==> config.mk <==
export PLATFORM = ihp-sg13g2
export DESIGN_NAME = sync_multi
export DESIGN_NICKNAME = d
export VERILOG_FILES = /design/src/rtl/sync_multi_pkg.sv /design/src/rtl/sync_multi_filt_bit.sv /design/src/rtl/sync_multi.sv
export SDC_FILE = /design/constraint.sdc
export NUM_CORES = 1
export LEC_CHECK = 0
export BUFFER_PORTS_ARGS = -buffer_cell sg13g2_buf_2
export CAP_MARGIN = 5
export CORE_MARGIN = 18
export CORE_UTILIZATION = 61
export DETAILED_ROUTE_END_ITERATION = 8
export MAX_ROUTING_LAYER = Metal4
export PLACE_DENSITY = 0.81
export SYNTH_ARGS = -nofsm -noshare
export SYNTH_HDL_FRONTEND = slang
export SYNTH_SLANG_ARGS = --single-unit
==> constraint.sdc <==
create_clock -name clock -period 1.7 [get_ports clock]
set_clock_uncertainty 0.2 [all_clocks]
set_input_delay 0.17 -clock clock [delete_from_list [all_inputs] [get_ports clock]]
set_output_delay 0.17 -clock clock [all_outputs]
set_load 0.02 [all_outputs]
==> src/rtl/sync_multi_pkg.sv <==
// sync_multi_pkg
//   Shared definitions for the sync_multi probe-input conditioner:
//   mode encodings and a constant-foldable ceiling-log2 helper used to size
//   the debounce and flush counters.
package sync_multi_pkg;

   localparam logic [1:0] MODE_RISE  = 2'd0;
   localparam logic [1:0] MODE_FALL  = 2'd1;
   localparam logic [1:0] MODE_FILT  = 2'd2;
   localparam logic [1:0] MODE_DEMUX = 2'd3;

   // Bits needed to hold values 0..value-1; never less than one bit.
   function automatic int clog2(input int value);
      int r;
      r = 0;
      while ((1 << r) < value) begin
         r = r + 1;
      end
      if (r < 1) begin
         r = 1;
      end
      return r;
   endfunction

endpackage

==> src/rtl/sync_multi_filt_bit.sv <==
// sync_multi_filt_bit
//   One bit of the debounce filter. A new level is accepted into held only
//   after the rising- and falling-edge samples agree with each other and
//   differ from held for len consecutive cycles.
// Ports:
//   clock    sample clock (posedge)
//   reset_n  asynchronous active-low reset
//   rise     posedge sample of this bit
//   fall     negedge sample of this bit
//   len      effective filter length (already forced to >= 1 by the parent)
//   reload   configuration change: zero the counter, load held from rise
//   held     accepted (debounced) level
module sync_multi_filt_bit #(
   parameter int CW = 4
) (
   input  logic          clock,
   input  logic          reset_n,
   input  logic          rise,
   input  logic          fall,
   input  logic [CW-1:0] len,
   input  logic          reload,
   output logic          held
);

   logic [CW-1:0] cnt;
   logic [CW:0]   cnt_inc;
   logic          agree;

   // One extra bit on the increment so the compare can never wrap.
   assign cnt_inc = {1'b0, cnt} + {{CW{1'b0}}, 1'b1};
   assign agree   = (rise == fall) && (rise != held);

   always_ff @(posedge clock or negedge reset_n) begin
      if (!reset_n) begin
         held <= 1'b0;
         cnt  <= '0;
      end else if (reload) begin
         held <= rise;
         cnt  <= '0;
      end else if (agree) begin
         if (cnt_inc >= {1'b0, len}) begin
            held <= rise;
            cnt  <= '0;
         end else begin
            cnt <= cnt_inc[CW-1:0];
         end
      end else begin
         cnt <= '0;
      end
   end

endmodule

==> src/rtl/sync_multi.sv <==
// sync_multi
//   Logic-analyzer probe input conditioner. Samples data_in on both clock
//   edges and emits a registered word in one of four modes: raw posedge
//   sample, raw negedge sample, per-bit debounce filter, or 2x demux
//   (low half from the posedge sample, high half from the preceding
//   negedge sample). data_valid stays low for FLUSH_CYCLES cycles after
//   reset release or any change of mode/filt_len.
// Ports:
//   clock       sample clock
//   reset_n     asynchronous active-low reset
//   data_in     raw probe bus (WIDTH)
//   mode        0 rise, 1 fall, 2 filter, 3 demux
//   filt_len    debounce length (CW bits), 0 behaves as 1
//   data_out    conditioned sample (WIDTH)
//   data_valid  data_out was produced entirely under the current config
// Build option:
//   SYNC_MULTI_META2_EN  adds a second capture flop on each edge path
//                        (two-flop synchroniser, raw/demux latency 3).
module sync_multi
   import sync_multi_pkg::*;
#(
   parameter int WIDTH        = 32,
   parameter int FILT_MAX     = 15,
   parameter int FLUSH_CYCLES = 3,
   parameter int CW           = clog2(FILT_MAX + 1)
) (
   input  logic             clock,
   input  logic             reset_n,
   input  logic [WIDTH-1:0] data_in,
   input  logic [1:0]       mode,
   input  logic [CW-1:0]    filt_len,
   output logic [WIDTH-1:0] data_out,
   output logic             data_valid
);

   localparam int HALF = WIDTH / 2;
   localparam int FW   = clog2(FLUSH_CYCLES + 1);
   localparam logic [FW-1:0] FLUSH_LOAD = FW'(FLUSH_CYCLES);

   logic [WIDTH-1:0] s_r;
   logic [WIDTH-1:0] s_f;
   logic [WIDTH-1:0] smp_r;
   logic [WIDTH-1:0] smp_f;
   logic [WIDTH-1:0] held;
   logic [WIDTH-1:0] out_next;
   logic [1:0]       mode_q;
   logic [CW-1:0]    len_q;
   logic [CW-1:0]    len_eff;
   logic [FW-1:0]    flush;
   logic             init_q;
   logic             cfg_change;
   logic             reload;

   always_ff @(posedge clock or negedge reset_n) begin
      if (!reset_n) begin
         s_r <= '0;
      end else begin
         s_r <= data_in;
      end
   end

   always_ff @(negedge clock or negedge reset_n) begin
      if (!reset_n) begin
         s_f <= '0;
      end else begin
         s_f <= data_in;
      end
   end

`ifdef SYNC_MULTI_META2_EN
   logic [WIDTH-1:0] s_r2;
   logic [WIDTH-1:0] s_f2;

   always_ff @(posedge clock or negedge reset_n) begin
      if (!reset_n) begin
         s_r2 <= '0;
      end else begin
         s_r2 <= s_r;
      end
   end

   always_ff @(negedge clock or negedge reset_n) begin
      if (!reset_n) begin
         s_f2 <= '0;
      end else begin
         s_f2 <= s_f;
      end
   end

   assign smp_r = s_r2;
   assign smp_f = s_f2;
`else
   assign smp_r = s_r;
   assign smp_f = s_f;
`endif

   // Reset release is handled exactly like a configuration change so the
   // filter and flush counter start from a known reload point.
   assign cfg_change = (mode != mode_q) || (filt_len != len_q);
   assign reload     = cfg_change || !init_q;
   assign len_eff    = (len_q == '0) ? {{(CW-1){1'b0}}, 1'b1} : len_q;

   always_ff @(posedge clock or negedge reset_n) begin
      if (!reset_n) begin
         mode_q <= MODE_RISE;
         len_q  <= '0;
         init_q <= 1'b0;
         flush  <= '0;
      end else begin
         mode_q <= mode;
         len_q  <= filt_len;
         init_q <= 1'b1;
         if (reload) begin
            flush <= FLUSH_LOAD;
         end else if (flush != '0) begin
            flush <= flush - FW'(1);
         end
      end
   end

   assign data_valid = init_q && (flush == '0);

   for (genvar i = 0; i < WIDTH; i++) begin : g_filt
      sync_multi_filt_bit #(
         .CW (CW)
      ) u_bit (
         .clock   (clock),
         .reset_n (reset_n),
         .rise    (smp_r[i]),
         .fall    (smp_f[i]),
         .len     (len_eff),
         .reload  (reload),
         .held    (held[i])
      );
   end

   always_comb begin
      out_next = smp_r;
      case (mode_q)
         MODE_RISE:  out_next = smp_r;
         MODE_FALL:  out_next = smp_f;
         MODE_FILT:  out_next = held;
         MODE_DEMUX: out_next = {smp_f[HALF-1:0], smp_r[HALF-1:0]};
         default:    out_next = smp_r;
      endcase
   end

   always_ff @(posedge clock or negedge reset_n) begin
      if (!reset_n) begin
         data_out <= '0;
      end else begin
         data_out <= out_next;
      end
   end

endmodule

==> results.tsv, run 1 <==
stage	metric	value	unit
run_status	status	finished, violations left	
run_status	violations	negative setup slack	
power_and_ir_drop	p_leak	943	nW
cells_and_area	final_cell_mix	230 x dfrbpq_1, 192 x buf_1, 127 x nor2_2	
setup_path	reg2reg_slack	-0.22	ns
timing	tightest_slew	0.435	ns
yosys	ys_seq_elements	265	
setup_path	r2r_start	s_f[11]	
placement	placed_cell_area	0.0278	mm²
yosys	syn_area	0.0264	mm²
power_and_ir_drop	power_density	495	mW/mm²
die	die_y	244	µm
power_and_ir_drop	p_switching	2.67	mW
cells_and_area	utilization	0.749	
grt	antenna_found_initial	0	
die	nWellTaps	0	
detailed_routing	drtIter0Drc	905	
timing	rsz0062_at_grt	yes	
cells_and_area	final_area	0.0318	mm²
timing	fin_ws	-0.215	ns
setup_path	cp_max_fo	4	
detailed_routing	wl_metal4	2670	µm
die	pin_count	73	
power_and_ir_drop	vdd_drop_max	17.9	mV
power_and_ir_drop	p_sw_frac	0.169	
timing	maxSlewViolCount	0	
detailed_routing	drc	0	
die	die_x	244	µm
cells_and_area	antenna_cells	0	
die	initial_core_util	0.623	
detailed_routing	wl_metal3	20900	µm
flow_run	max-cap-violations	0	
placement	hpwlAfterDp	37000	µm
die	dieArea	0.0596	mm²
yosys	netlist_instances	1519	
timing	hold_violations	0	
power_and_ir_drop	pwr-share-clk	0.378	
detailed_routing	wl_metal2	28500	µm
detailed_routing	ant_nets	0	
setup_path	critPathLaunchType	flip-flop	
cells_and_area	final_common_cell	dfrbpq_1	
die	core_area	0.0424	mm²
power_and_ir_drop	power_frac_seq	0.553	
clock_network	cts-buffers-inserted	43	
grt	grt_util_all_layers	0.155	
clock_network	clkSlewWorstSetupHoldPaths	0.03	ns
cells_and_area	area_growth	20.3	%
hold_path	min_path_type	primary input to asynchronous set/reset pin	
power_and_ir_drop	internal_power	13.1	mW
yosys	syn_avg_cell_area	17.4	µm²
clock_network	clk_latency	0.34	ns
timing	slew_headroom	0.826	
yosys	mappedNetlistNets	1559	
detailed_routing	avgViaCountPerCell	6.52	
setup_path	required	1.68	ns
timing	setup_violations	174	
detailed_routing	num_vias	12000	
detailed_routing	dr.pass1.iters	5	
placement	placedCellCount	1685	
clock_network	cts.htree.levels	3	
detailed_routing	routed_wl	52100	µm
clock_network	cts_tree	built	
cells_and_area	finalNonFillerCells	1839	
setup_path	crit_type	flip-flop to flip-flop	
detailed_routing	wire_per_inst	28.3	µm
setup_path	crit_arrival	1.90	ns
grt	grt_first_pass_wirelength	79800	µm
die	rows	54	
placement	place.gp.congestion	0.605	
setup_path	startpoint	s_f[11]	
yosys	synth_warnings	1	
grt	gr-total-overflow	0	
cells_and_area	final_nets	1873	
cells_and_area	post_route_cells_drive_above_1_share	0.237	
yosys	ys_types	32	
yosys	ys.flop_type	dfrbpq_1	
yosys	synth_seq_area_share	0.492	
clock_network	cts_buffer_depth	3	
clock_network	clockRootBuffer	buf_8	
setup_path	end_kind	flip-flop	
power_and_ir_drop	power_frac_comb	0.068	
clock_network	cts.sinks	265	
grt	grt_pass1_vias	11600	
grt	grt_max_degree	9	
timing	drv_fanout	0	
placement	io_buffers	72	
==> power groups by stage <==
| stage | combinational (mW) | clock [mW] | sequential, mW |
|---|---|---|---|
| 6_report | 1.07 | 5.95 | 8.71 |
| 3_5_place_dp | 0.905 | 0.0829 | 8.75 |
| 5_1_grt | 1.16 | 6.24 | 8.72 |
| 3_3_place_gp | 0.881 | 0.0829 | 8.74 |
| 2_1_floorplan | 0.436 | 0.0829 | 8.77 |
| 4_1_cts | 1.02 | 5.95 | 8.69 |
==> routing by layer <==
metal,track usage,vias to the layer above,share of wire
Metal1,-,6070,-
Metal2,0.300,5483,0.55
Metal3,0.159,440,0.40
Metal4,0.00453,0,0.051
Metal5,-,-,0
==> state kept, by name (all words and copies together) (netlist names) <==
| name | cells |
|---|---|
| g_filt.u_bit.cnt | 128 |
| data_out | 32 |
| g_filt.u_bit.held | 32 |
| s_f | 32 |
| s_r | 32 |
| len_q | 4 |
| flush | 2 |
| mode_q | 2 |
| init_q | 1 |
==> Yosys cell counts, types with 34 or more instances <==
cell,count,share of area
nor2_1,105,0.029
buf_4,44,0.024
xor2_1,96,0.053
nand2b_1,79,0.027
a221oi_1,62,0.034
nor2b_1,69,0.024
a22oi_1,95,0.039
nor2_2,117,0.048
dfrbpq_1,265,0.49
nand3_1,34,0.012
o21ai_1,101,0.035
buf_1,92,0.025
nor3_1,36,0.012
xnor2_1,36,0.020
and2_1,34,0.012
nand2_1,111,0.031
==> worst max-delay path, cell delays in order, from the launching register on <==
cell	delay (ns)
dfrbpq_2	0.21
nor2b_2	0.13
a22oi_1	0.08
or3_2	0.22
nor2_2	0.06
==> cell type report <==
cell class              instances  area, µm²
clock buffers                  50       2070
clock inverters                33        180
fillers                      1651      10600
inverters                       8       47.2
multi-input cells            1086      12000
flip-flops and latches        265      13000
tie cells                       1       7.26
repair buffers                396       4410
==> metrics by stage <==
step	hold slack [ns]	worst slack (ns)	TNS, ns	power (mW)
3_3_place_gp	0.0646	-0.103	-11.90	9.70
3_5_place_dp	0.0645	-0.168	-14.92	9.73
2_1_floorplan	0.00223	-0.0743	-8.13	9.29
5_1_grt	0.00448	-0.252	-29.73	16.1
6_report	0.0151	-0.215	-22.86	15.7
4_1_cts	0.00182	-0.195	-20.69	15.7
==> final timing paths <==
path	cells after the start	end
max	4	g_filt[11].u_bit.cnt[1]
min in group clock	1	flush[0]
min	2	len_q[3]
max reg2reg	4	g_filt[11].u_bit.cnt[1]
max in group asynchronous	3	s_f[3]
min reg2reg	1	flush[0]
==> cell families (layout without fill, tap and decap cells) <==
family	Yosys count	in the layout	synth area share
AO/OA/AOI/OAI	263	263	0.110
XOR/XNOR	132	132	0.0725
buffers and inverters	167	487	0.0622
flip-flops	265	265	0.492
multiplexers	32	32	0.0341
other	1	1	0.000275
AND/OR/NAND/NOR	659	659	0.230
==> timing repair <==
action | in CTS | in global routing
hold buffers | 39 | 0
setup buffers | 25 | 27
gates resized for setup | 72 | 105
hold endpoints to repair | 39 | 0
endpoints found under the setup margin | 179 | 184
pin swaps | 83 | 98
No activity file was read; power rests on OpenSTA's default activity.
==> run 2, diff against run 1 <==
Settings changed: CORE_UTILIZATION 61 to 50, PLACE_DENSITY 0.81 to 0.68.
==> results.tsv, run 2 (synthesis results as in run 1) <==
stage	metric	value	unit	change
grt	grt_pass1_vias	11600		-0.12%
power_and_ir_drop	p_leak	1510	nW	+61%
cells_and_area	fillers	2559		+55%
cells_and_area	final_nets	1874		+0.053%
clock_network	cts_tree	built		
grt	grt_max_degree	9		unchanged
cells_and_area	seq_area	0.0130	mm²	unchanged
timing	tightest_slew	0.387	ns	-0.0486 ns
detailed_routing	routed_wl	49800	µm	-4.3%
grt	grt_first_pass_wirelength	77600	µm	-2.7%
run_status	status	finished, violations left		
timing	hold_violations	0		unchanged
timing	setup_violations	159		-8.6%
detailed_routing	wire_per_inst	27.1	µm	-4.4%
power_and_ir_drop	power_density	494	mW/mm²	about the same
die	die_y	266	µm	+8.9%
grt	antenna_found_initial	0		unchanged
setup_path	critPathLaunchType	flip-flop		
timing	fin_ws	-0.199	ns	+0.0156 ns
clock_network	clkSlewWorstSetupHoldPaths	0.03	ns	about the same
setup_path	end_kind	flip-flop		
setup_path	crit_arrival	1.88	ns	-0.02 ns
detailed_routing	avgViaCountPerCell	6.26		-4.0%
hold_path	min_path_type	primary input to asynchronous set/reset pin		
timing	rsz0062_at_grt	yes		
clock_network	clockRootBuffer	buf_8		
placement	io_buffers	72		unchanged
cells_and_area	area_growth	20.4	%	about the same
die	dieArea	0.0707	mm²	+19%
clock_network	clk_latency	0.34	ns	about the same
flow_run	max-cap-violations	0		unchanged
timing	tns	-20.06	ns	+2.80 ns
setup_path	crit_type	flip-flop to flip-flop		
setup_path	startpoint	s_f[10]		
cells_and_area	final_common_cell	dfrbpq_1		
detailed_routing	num_vias	11500		-4.0%
detailed_routing	drc	0		unchanged
placement	place.gp.congestion	0.597		-1.3%
timing	drv_fanout	0		unchanged
clock_network	cts.sinks	265		unchanged
clock_network	cts.htree.levels	3		unchanged
clock_network	cts_buffer_depth	3		unchanged
detailed_routing	drtIter0Drc	599		-34%
cells_and_area	final_cell_mix	230 x dfrbpq_1, 184 x buf_1, 125 x nor2_2		
grt	gr-total-overflow	0		unchanged
die	pin_count	73		unchanged
clock_network	cts-buffers-inserted	43		unchanged
detailed_routing	ant_nets	0		unchanged
detailed_routing	dr.pass1.iters	5		unchanged
timing	slew_headroom	0.846		+0.0194
die	initial_core_util	0.508		-0.115
die	rows	60		+11%
placement	hpwlAfterDp	37100	µm	+0.21%
cells_and_area	multi_input_area	0.0120	mm²	-0.45%
setup_path	r2r_start	s_f[10]		
power_and_ir_drop	report.power.total	15.7	mW	about the same
setup_path	cp_max_fo	4		unchanged
die	core_area	0.0520	mm²	+23%
cells_and_area	top_register	g_filt.u_bit.cnt		
setup_path	required	1.68	ns	about the same
grt	grt_util_all_layers	0.126		-0.0287
detailed_routing	wl_metal2	27400	µm	-3.8%
cells_and_area	antenna_cells	0		unchanged
detailed_routing	wl_metal3	21200	µm	+1.3%
timing	maxSlewViolCount	0		unchanged
cells_and_area	post_route_cells_drive_above_1_share	0.235		-0.00176
run_status	violations	negative setup slack		
detailed_routing	wl_metal4	1220	µm	-54%
die	nWellTaps	0		unchanged
placement	place_ws	-0.323	ns	-0.155 ns
power_and_ir_drop	vdd_drop_max	17.2	mV	-3.9%
cells_and_area	largest_reg_flops	128		unchanged
die	die_x	266	µm	+8.9%
run 2: changes by cell type in the layout (fill, tap and decap cells not counted), moves of 3 or more:
cell     change
buf_1        -8
buf_8        +5
buf_4        +4
nand2_2      -3
nand2_1      +3
run 2: final cells by class:
class | instances | area share
flip-flops and latches | 265 | 0.410
clock buffers | 50 | 0.0651
inverters | 8 | 0.00143
multi-input cells | 1086 | 0.376
repair buffers | 397 | 0.141
tie cells | 1 | 0.000228
clock inverters | 33 | 0.00565
run 2: critical path, cell delays in order (launching register included):
cell and delay (ns):
dfrbpq_2 0.20, nor2b_2 0.11, a22oi_1 0.08, or3_2 0.25, nor2_2 0.06
run 2: repair_timing:
item | 4_1_cts | 5_1_grt
setup buffers | 18 | 15
endpoints found under the setup margin | 168 | 188
gates resized for setup | 63 | 95
hold endpoints to repair | 38 | 0
pin swaps | 78 | 80
hold buffers | 38 | 0
run 2: layer usage:
| layer | GRT usage | vias to the layer above | part of all wire |
|---|---|---|---|
| Metal1 | - | 6087 | - |
| Metal2 | 0.233 | 5177 | 0.55 |
| Metal3 | 0.142 | 254 | 0.43 |
| Metal4 | 0.000488 | 0 | 0.024 |
| Metal5 | - | - | 0 |
run 2: path summary, 6_finish.rpt:
kind                                           end  slack (ns)  cells after the start
max                        g_filt[10].u_bit.cnt[1]       -0.20                      4
min                           g_filt[6].u_bit.held        0.04                      3
max reg2reg                g_filt[10].u_bit.cnt[1]       -0.20                      4
min reg2reg                g_filt[28].u_bit.cnt[0]        0.11                      1
max in group asynchronous                   s_f[6]        0.17                      4
min in group clock                        flush[0]        0.08                      6
run 2: through the flow:
stage                     cell area [µm²]  hold slack, ns  cells   util
after floorplan                     26500         0.00223   1519      -
after global routing                31800          0.0306   1840  0.611
after detailed placement            28100          0.0652   1697  0.540
final                               31800          0.0423   1840  0.611
after global placement              28100          0.0656   1695  0.540
after CTS                           31400          0.0300   1833  0.604
run 2: report_power, final:
group | internal (mW) | switching (mW)
clock network | 3.94 | 2.02
registers | 8.58 | 0.115
logic | 0.550 | 0.521
total | 13.1 | 2.65
==> run 3, diff against run 2 <==
Settings changed: SKIP_CTS_REPAIR_TIMING set to 1.
==> results.tsv, run 3 (synthesis results as in run 1) <==
stage	metric	value	unit	change
power_and_ir_drop	vdd_drop_max	15.4	mV	-10%
setup_path	r2r_start	s_f[10]		
detailed_routing	avgViaCountPerCell	6.25		-0.15%
timing	slew_headroom	0.846		about the same
detailed_routing	ant_nets	0		unchanged
cells_and_area	final_cell_mix	229 x dfrbpq_1, 179 x buf_1, 128 x nor2_2		
die	core_area	0.0520	mm²	unchanged
grt	grt_util_all_layers	0.123		-0.00317
detailed_routing	wire_per_inst	27.0	µm	-0.23%
timing	whs	0.0420	ns	-0.000249 ns
timing	fin_ws	-0.216	ns	-0.0164 ns
setup_path	endpoint	g_filt[10].u_bit.cnt[1]		
placement	place.gp.congestion	0.597		unchanged
grt	grt_max_degree	9		unchanged
die	initial_core_util	0.508		unchanged
detailed_routing	drc	0		unchanged
die	die_x	266	µm	unchanged
clock_network	cts_tree	built		
setup_path	crit_type	flip-flop to flip-flop		
setup_path	reg2reg_slack	-0.22	ns	-0.02 ns
setup_path	reg2reg_to	g_filt[10].u_bit.cnt[1]		
timing	maxSlewViolCount	0		unchanged
setup_path	end_kind	flip-flop		
placement	io_buffers	72		unchanged
cells_and_area	utilization	0.611		about the same
setup_path	path_buf_inv	0		unchanged
run_status	violations	negative setup slack		
clock_network	cts_buffer_depth	3		unchanged
grt	grt_first_pass_wirelength	75400	µm	-2.8%
setup_path	cp.depth	4		unchanged
timing	setup_violations	153		-3.8%
setup_path	critPathMaxStageDelay	0.23	ns	-0.02 ns
setup_path	startpoint	s_f[10]		
detailed_routing	routed_wl	49400	µm	-0.77%
flow_run	max-cap-violations	0		unchanged
detailed_routing	wl_metal2	27200	µm	-0.89%
detailed_routing	num_vias	11400		-0.69%
detailed_routing	drtIter0Drc	640		+6.8%
die	die_y	266	µm	unchanged
setup_path	required	1.68	ns	about the same
detailed_routing	dr.max_layer_used	Metal4		
clock_network	cts.sinks	265		unchanged
die	pin_count	73		unchanged
clock_network	clk_latency	0.34	ns	about the same
die	rows	60		unchanged
clock_network	clkSlewWorstSetupHoldPaths	0.03	ns	about the same
setup_path	path_delay_family	simple AND/OR/NAND/NOR gates		
timing	drv_fanout	0		unchanged
cells_and_area	area_growth	20.4	%	about the same
hold_path	min_path_type	primary input to asynchronous set/reset pin		
run_status	status	finished, violations left		
cells_and_area	antenna_cells	0		unchanged
timing	rsz0062_at_grt	yes		
die	nWellTaps	0		unchanged
setup_path	slowest_stage	or3_2		
setup_path	crit_arrival	1.90	ns	+0.02 ns
setup_path	critPathLaunchType	flip-flop		
placement	hpwlAfterDp	37100	µm	unchanged
cells_and_area	top_register	g_filt.u_bit.cnt		
clock_network	clockRootBuffer	buf_8		
grt	gr-total-overflow	0		unchanged
cells_and_area	final_nets	1864		-0.53%
setup_path	cp_max_fo	4		unchanged
setup_path	rr_worst_depth	4		unchanged
grt	grt_pass1_vias	11300		-2.6%
timing	hold_violations	0		unchanged
detailed_routing	wl_metal4	1230	µm	+0.82%
detailed_routing	wl_metal3	21000	µm	-0.72%
die	dieArea	0.0707	mm²	unchanged
clock_network	cts.htree.levels	3		unchanged
power_and_ir_drop	power_density	494	mW/mm²	about the same
cells_and_area	post_route_cells_drive_above_1_share	0.237		+0.00238
clock_network	cts-buffers-inserted	43		unchanged
cells_and_area	final_common_cell	dfrbpq_1		
power_and_ir_drop	p_leak	1510	nW	about the same
detailed_routing	dr.pass1.iters	4		-1
cells_and_area	largest_reg_flops	128		unchanged
grt	antenna_found_initial	0		unchanged
setup_path	path_cells	nor2b_1 -> a22oi_1 -> or3_2 -> nor2_2		
timing	tightest_slew	0.387	ns	+0.00000954 ns
## run 3: stage by stage
step | std cells | setup WS [ns] | cell area, µm² | total power [mW] | setup TNS (ns)
finish | 1830 | -0.216 | 31800 | 15.7 | -20.25
global route | 1830 | -0.266 | 31800 | 16.1 | -27.25
CTS | 1779 | -0.179 | 30300 | 15.6 | -20.95
detailed placement | 1697 | -0.323 | 28100 | 9.77 | -19.75
global placement | 1695 | -0.116 | 28100 | 9.74 | -12.77
floorplan | 1519 | -0.0743 | 26500 | 9.29 | -8.13
## run 3: worst min path at each step
stage / to / slack, ns / depth (start not counted)
2_1_floorplan: len_q[0] / 0.002 / 0
3_3_place_gp: s_r[24] / 0.07 / 1
3_5_place_dp: s_r[22] / 0.07 / 1
4_1_cts: s_r[26] / -0.28 / 1
5_1_grt: g_filt[6].u_bit.held / 0.03 / 3
6_report: g_filt[6].u_bit.held / 0.04 / 3
## run 3: cell type report
| class | instances | area, µm² |
|---|---|---|
| Clock buffer | 50 | 2070 |
| Clock inverter | 33 | 180 |
| Fill cell | 2561 | 20200 |
| Inverter | 8 | 47.2 |
| Multi-Input combinational cell | 1086 | 12000 |
| Sequential cell | 265 | 13000 |
| Tie cell | 1 | 7.26 |
| Timing Repair Buffer | 387 | 4440 |
## run 3: routing by layer
metal,global-route usage,up-vias
Metal5,-,-
Metal2,0.225,5149
Metal4,0.000488,0
Metal1,-,6066
Metal3,0.140,223
## run 3: worst reg2reg max path, delay by kind of cell (launching register included)
family / cells / stage delay [ns]
and+or+nand+nor: 3 / 0.42
DFF: 1 / 0.19
AOI/OAI and AO/OA: 1 / 0.10
## run 3: power breakdown
group	switching [mW]	internal (mW)
Clock	2.01	3.94
Combinational	0.516	0.546
Sequential	0.116	8.59
